`src/rtl/apb_master_pkg.sv`:
```
// apb_master_pkg: shared FSM state, default bus widths and response record for the APB requester bridge
package apb_master_pkg;
  localparam int APB_ADDR_WIDTH = 16;
  localparam int APB_DATA_WIDTH = 32;
  typedef enum logic [1:0] {IDLE, SETUP, ACCESS} apb_state_e;
  typedef struct packed {
    logic [APB_DATA_WIDTH-1:0] rdata;
    logic                      slverr;
  } apb_rsp_t;
endpackage

```
`src/rtl/apb_master_bridge.sv`:
```
// apb_master_bridge: valid/ready command stream to APB SETUP/ACCESS transfers, one outstanding at a time
// Optional ACCESS-phase watchdog compiled in with AY_APB_MASTER_TIMEOUT_EN.
module apb_master_bridge
  import apb_master_pkg::*;
#(
  parameter int ADDR_WIDTH     = APB_ADDR_WIDTH,
  parameter int DATA_WIDTH     = APB_DATA_WIDTH,
  parameter int TIMEOUT_CYCLES = 16
) (
  input  logic                  clk,
  input  logic                  preset,
  input  logic                  cmd_valid,
  output logic                  cmd_ready,
  input  logic                  cmd_write,
  input  logic [ADDR_WIDTH-1:0] cmd_addr,
  input  logic [DATA_WIDTH-1:0] cmd_wdata,
  output logic                  rsp_valid,
  input  logic                  rsp_ready,
  output logic [DATA_WIDTH-1:0] rsp_rdata,
  output logic                  rsp_slverr,
  output logic                  psel,
  output logic                  penable,
  output logic                  pwrite,
  output logic [ADDR_WIDTH-1:0] paddr,
  output logic [DATA_WIDTH-1:0] pwdata,
  input  logic                  pready,
  input  logic                  pslverr,
  input  logic [DATA_WIDTH-1:0] prdata
);
  apb_state_e            state_q, state_d;
  logic [ADDR_WIDTH-1:0] paddr_q, paddr_d;
  logic [DATA_WIDTH-1:0] pwdata_q, pwdata_d;
  logic                  pwrite_q, pwrite_d;
  logic                  rsp_valid_q, rsp_valid_d;
  apb_rsp_t              rsp_q, rsp_d;
  logic                  accept, done, consume, timeout;
`ifdef AY_APB_MASTER_TIMEOUT_EN
  localparam int TW = $clog2(TIMEOUT_CYCLES) + 1;
  logic [TW-1:0] wait_q, wait_d;
  always_comb wait_d = (state_q == SETUP) ? '0 : (state_q == ACCESS && !pready) ? wait_q + 1'b1 : wait_q;
  always_ff @(posedge clk) wait_q <= preset ? '0 : wait_d;
  assign timeout = (state_q == ACCESS) && !pready && (wait_q == TW'(TIMEOUT_CYCLES - 1));
`else
  assign timeout = 1'b0;
`endif
  always_ff @(posedge clk) begin
    if (preset) begin
      state_q     <= IDLE;
      paddr_q     <= '0;
      pwdata_q    <= '0;
      pwrite_q    <= 1'b0;
      rsp_valid_q <= 1'b0;
      rsp_q       <= '0;
    end else begin
      state_q     <= state_d;
      paddr_q     <= paddr_d;
      pwdata_q    <= pwdata_d;
      pwrite_q    <= pwrite_d;
      rsp_valid_q <= rsp_valid_d;
      rsp_q       <= rsp_d;
    end
  end
  always_comb begin
    state_d = state_q;
    case (state_q)
      IDLE:    state_d = accept ? SETUP : IDLE;
      SETUP:   state_d = ACCESS;
      ACCESS:  state_d = (pready || timeout) ? IDLE : ACCESS;
      default: state_d = IDLE;
    endcase
  end
  always_comb begin
    accept       = cmd_valid && cmd_ready;
    done         = (state_q == ACCESS) && (pready || timeout);
    consume      = rsp_valid_q && rsp_ready;
    paddr_d      = accept ? cmd_addr : paddr_q;
    pwrite_d     = accept ? cmd_write : pwrite_q;
    pwdata_d     = accept ? (cmd_write ? cmd_wdata : '0) : pwdata_q;
    rsp_valid_d  = done ? 1'b1 : (consume ? 1'b0 : rsp_valid_q);
    // a watchdog abort reports an error with no data; pready in the same cycle wins
    rsp_d.rdata  = done ? ((pready && !pwrite_q) ? APB_DATA_WIDTH'(prdata) : '0) : (consume ? '0 : rsp_q.rdata);
    rsp_d.slverr = done ? (pready ? pslverr : 1'b1) : (consume ? 1'b0 : rsp_q.slverr);
  end
  always_comb begin
    psel       = state_q != IDLE;
    penable    = state_q == ACCESS;
    cmd_ready  = (state_q == IDLE) && !rsp_valid_q;
    pwrite     = pwrite_q;
    paddr      = paddr_q;
    pwdata     = pwdata_q;
    rsp_valid  = rsp_valid_q;
    rsp_rdata  = rsp_q.rdata[DATA_WIDTH-1:0];
    rsp_slverr = rsp_q.slverr;
  end
endmodule

```
`config.mk`:
```
export PLATFORM = ihp-sg13g2
export DESIGN_NAME = apb_master_bridge
export DESIGN_NICKNAME = d
export VERILOG_FILES = /design/src/rtl/apb_master_pkg.sv /design/src/rtl/apb_master_bridge.sv
export SDC_FILE = /design/constraint.sdc
export NUM_CORES = 1
export LEC_CHECK = 0
export BUFFER_PORTS_ARGS = -buffer_cell sg13g2_buf_2
export CAP_MARGIN = 0
export CELL_PAD_IN_SITES_DETAIL_PLACEMENT = 1
export CELL_PAD_IN_SITES_GLOBAL_PLACEMENT = 1
export CORE_MARGIN = 25
export CORE_UTILIZATION = 41
export CTS_BUF_LIST = sg13g2_buf_16
export DETAILED_ROUTE_END_ITERATION = 12
export HOLD_SLACK_MARGIN = 0.06
export PLACE_DENSITY = 0.88
export RECOVER_POWER = 25
export SYNTH_ARGS = -nofsm -noshare
export SYNTH_HDL_FRONTEND = slang
export SYNTH_SLANG_ARGS = --single-unit
```
`constraint.sdc`:
```
create_clock -name clk -period 2.3 [get_ports clk]
set_clock_uncertainty 0.15 [all_clocks]
set_input_delay 0.23 -clock clk [delete_from_list [all_inputs] [get_ports clk]]
set_output_delay 0.23 -clock clk [all_outputs]
set_load 0.005 [all_outputs]
```
==> reports/metrics.yaml <==
status:
  status: "complete, but fails checks"
  violations: "max-fanout violations"
route:
  viasPerCell: 5.775
  highest_layer: "Metal5"
  drt_iter0_drc: 301
  avgRoutedWirePerCell_um: 31.52
  drt-pass1-iter-count: 4
  metal4WireLength_um: 849
  wl_metal2_mm: 14.41
  route.metal3.wl_mm: 8.143
  antenna_left: 0
  route.detailed.drc: 0
  vias: 4291
  wl_mm: 23.42
sta:
  maxSlewHeadroom_pct: 92.25
  tightest_slew_ns: 0.1943
  setup_tns_ns: 0
  holdWs_ns: 0.07162
  final.min_clock_period_ns: 1.557
  hold_viol_final: 0
  finalCritPeriodShare_pct: 67.70
  slew_violations: 0
  rsz0062_at_grt: "false"
  finalSetupViolCount: 0
  drv_fanout: 1
  fmax_ghz: 0.6422
power:
  leakagePower_nw: 373.9
  pwr-share-seq_pct: 52.2
  p_int_mw: 3.314
  power_frac_clock_pct: 39.0
  power_per_cell_area_nw_per_um2: 372.2
  vdd_drop_max_mv: 7.328
  netSwitchingPower_uw: 703.4
  comb_power_share_pct: 8.8
  p_sw_share_pct: 17.51
  p_total_mw: 4.018
placed_design:
  placement.cell_area_um2: 9155
  gp_congestion: 0.5600
  io_buffers: 172
  post-place-cells: 661
  dp_hpwl_mm: 16.47
synth:
  ys_types: 21
  yosys.area.top_type_share_pct: 59.03
  synth_most_common_cell: "dfrbpq_1"
  ys_top_cells_by_area: "dfrbpq_1, o21ai_1, a21oi_1"
  yosys.area.top_type: "dfrbpq_1"
  syn_area_um2: 7054
  synth-seq-cells: 85
  synth_cells: 393
  synth_common_cells: "dfrbpq_1, o21ai_1, a21oi_1, nand3_1"
  ys_seq_area_share_pct: 59.03
  syn_area_per_cell_um2: 17.95
  ys.flop_type: "dfrbpq_1"
  synth_warnings: 1
critical_path:
  crit_top_cell: "buf_1"
  crit_slowest_cell: "or3_1"
  critPathRequiredTime_ns: 2.22
  crit_arrival_ns: 1.48
  worstSetupPathType: "reg -> reg"
  rrSetupSlack_ns: 0.74
  crit_family: "buffers and inverters"
  critPathMaxStageDelay_ns: 0.24
  critPathLaunchType: "register"
  r2r_start: "rsp_valid"
  worst-path-buf-inv: 3
  reg2reg_to: "pwdata[3]"
  reg2reg_depth: 6
  cp_max_fo: 8
  endpoint_kind: "register"
  crit_chain: "or3_1, buf_1, buf_1, buf_1, o21ai_1, a21oi_1"
clock_network:
  clock_sinks: 85
  post_cts_resized: 0
  clock-root-buffer: "buf_16"
  clk_pin_slew_ns: 0.03
  clk_path_buf_depth: 2
  cts_hold_buf: 54
  clk_latency_ns: 0.21
  cts_tree: "done"
  cts_setup_buffers: 0
  cts-buffers-inserted: 17
  htree_num_levels: 4
worst_hold_path:
  min-delay-start: "prdata[29]"
  hp-class: "in -> reg"
  min_path_cells: 3
  hold-path-endpoint: "rsp_rdata[29]"
floorplanning:
  die_h_um: 181.2
  rows: 34
  core_area_um2: 16780
  start_util_pct: 42.04
  io_pins: 173
  dieArea_um2: 32820
  taps: 0
  die_w_um: 181.2
global_route:
  grt_overflow: 0
  grt_max_degree: 17
  grt_use_total_pct: 9.520
  grt_pass1_vias: 4423
  grt_pass1_wl_mm: 35.15
  grt_antenna_before_repair: 0
final_layout:
  insertedDiodeCount: 0
  layout-drive-gt1-share_pct: 20.73
  fin_nets: 821
  fin_area_um2: 10800
  fin_cells: 743
  areaGrowthSynthToFinish_pct: 53.04
flow_run:
  drv_cap: 0
## worst min-delay path, cell delays in order
cell     delay [ns]
buf_2          0.06
nand2_1        0.04
o21ai_1        0.06
## per-stage QoR
step	util [%]	setup WS [ns]
6_report	64.34	0.7428
5_1_grt	64.34	0.6195
4_1_cts	64.77	0.7641
3_5_place_dp	54.56	0.7031
3_3_place_gp	54.56	0.7965
2_1_floorplan	-	1.278
## cell type report
class                           count  area (µm²)
Sequential cell                    85        4164
Clock buffer                       17       771.1
Inverter                            2       25.40
Multi-Input combinational cell    259        2366
Tie cell                           85       616.9
Timing Repair Buffer              284        2792
Fill cell                        1096        5984
Clock inverter                     11       59.88
## worst max-delay path by stage
| stage | startpoint | endpoint | slack, ns | depth (start not counted) |
|---|---|---|---|---|
| floorplan | rsp_valid | pwdata[18] | 1.28 | 6 |
| global placement | preset | pwdata[4] | 0.80 | 7 |
| detailed placement | preset | pwdata[3] | 0.70 | 7 |
| CTS | rsp_valid | pwdata[3] | 0.76 | 6 |
| global route | rsp_valid | pwdata[3] | 0.62 | 6 |
| finish | rsp_valid | pwdata[3] | 0.74 | 6 |
## sequential cells by signal (all words and copies together) (netlist names)
| register | flops |
|---|---|
| rsp_valid | 1 |
| rsp_rdata | 32 |
| state_q | 2 |
| rsp_slverr | 1 |
| pwrite | 1 |
| pwdata | 32 |
| paddr | 16 |
## kinds of logic (layout without fill, tap and decap cells)
| group | count (synthesis) | in the layout | share of synthesized area [%] |
|---|---|---|---|
| AOI/OAI and AO/OA | 134 | 134 | 17.31 |
| buffers and inverters | 48 | 314 | 7.330 |
| other | 1 | 85 | 0.1029 |
| and+or+nand+nor | 125 | 125 | 16.23 |
| DFF | 85 | 85 | 59.03 |
## placed cells by master, fill, tap and decap left out
| master | count |
|---|---|
| buf_1 | 97 |
| nand4_1 | 32 |
| o21ai_1 | 82 |
| tiehi | 85 |
| or2_1 | 1 |
| or3_1 | 1 |
| inv_1 | 11 |
| buf_16 | 17 |
| nand2b_1 | 5 |
| nor2b_1 | 1 |
| buf_2 | 133 |
| dfrbpq_1 | 85 |
| inv_2 | 1 |
| a21oi_1 | 51 |
| dlygate4sd3_1 | 54 |
| nand3b_1 | 1 |
| inv_8 | 1 |
| nor2_2 | 1 |
| nand3_1 | 50 |
| a21oi_2 | 1 |
| nor4_1 | 1 |
| nand2_1 | 32 |
## power groups by stage
stage	clock [mW]	sequential, mW	combinational (mW)
2_1_floorplan	0	2.11	0.169
3_3_place_gp	0	2.11	0.275
3_5_place_dp	0	2.11	0.287
4_1_cts	1.59	2.10	0.348
5_1_grt	1.64	2.10	0.389
6_report	1.57	2.10	0.355
## per-layer routing
metal | up-vias | track usage, %
Metal5 | - | 0
Metal4 | 2 | 0.1208
Metal3 | 137 | 11.48
Metal2 | 2059 | 28.48
Metal1 | 2093 | -
(Power assumes the default switching activity.)
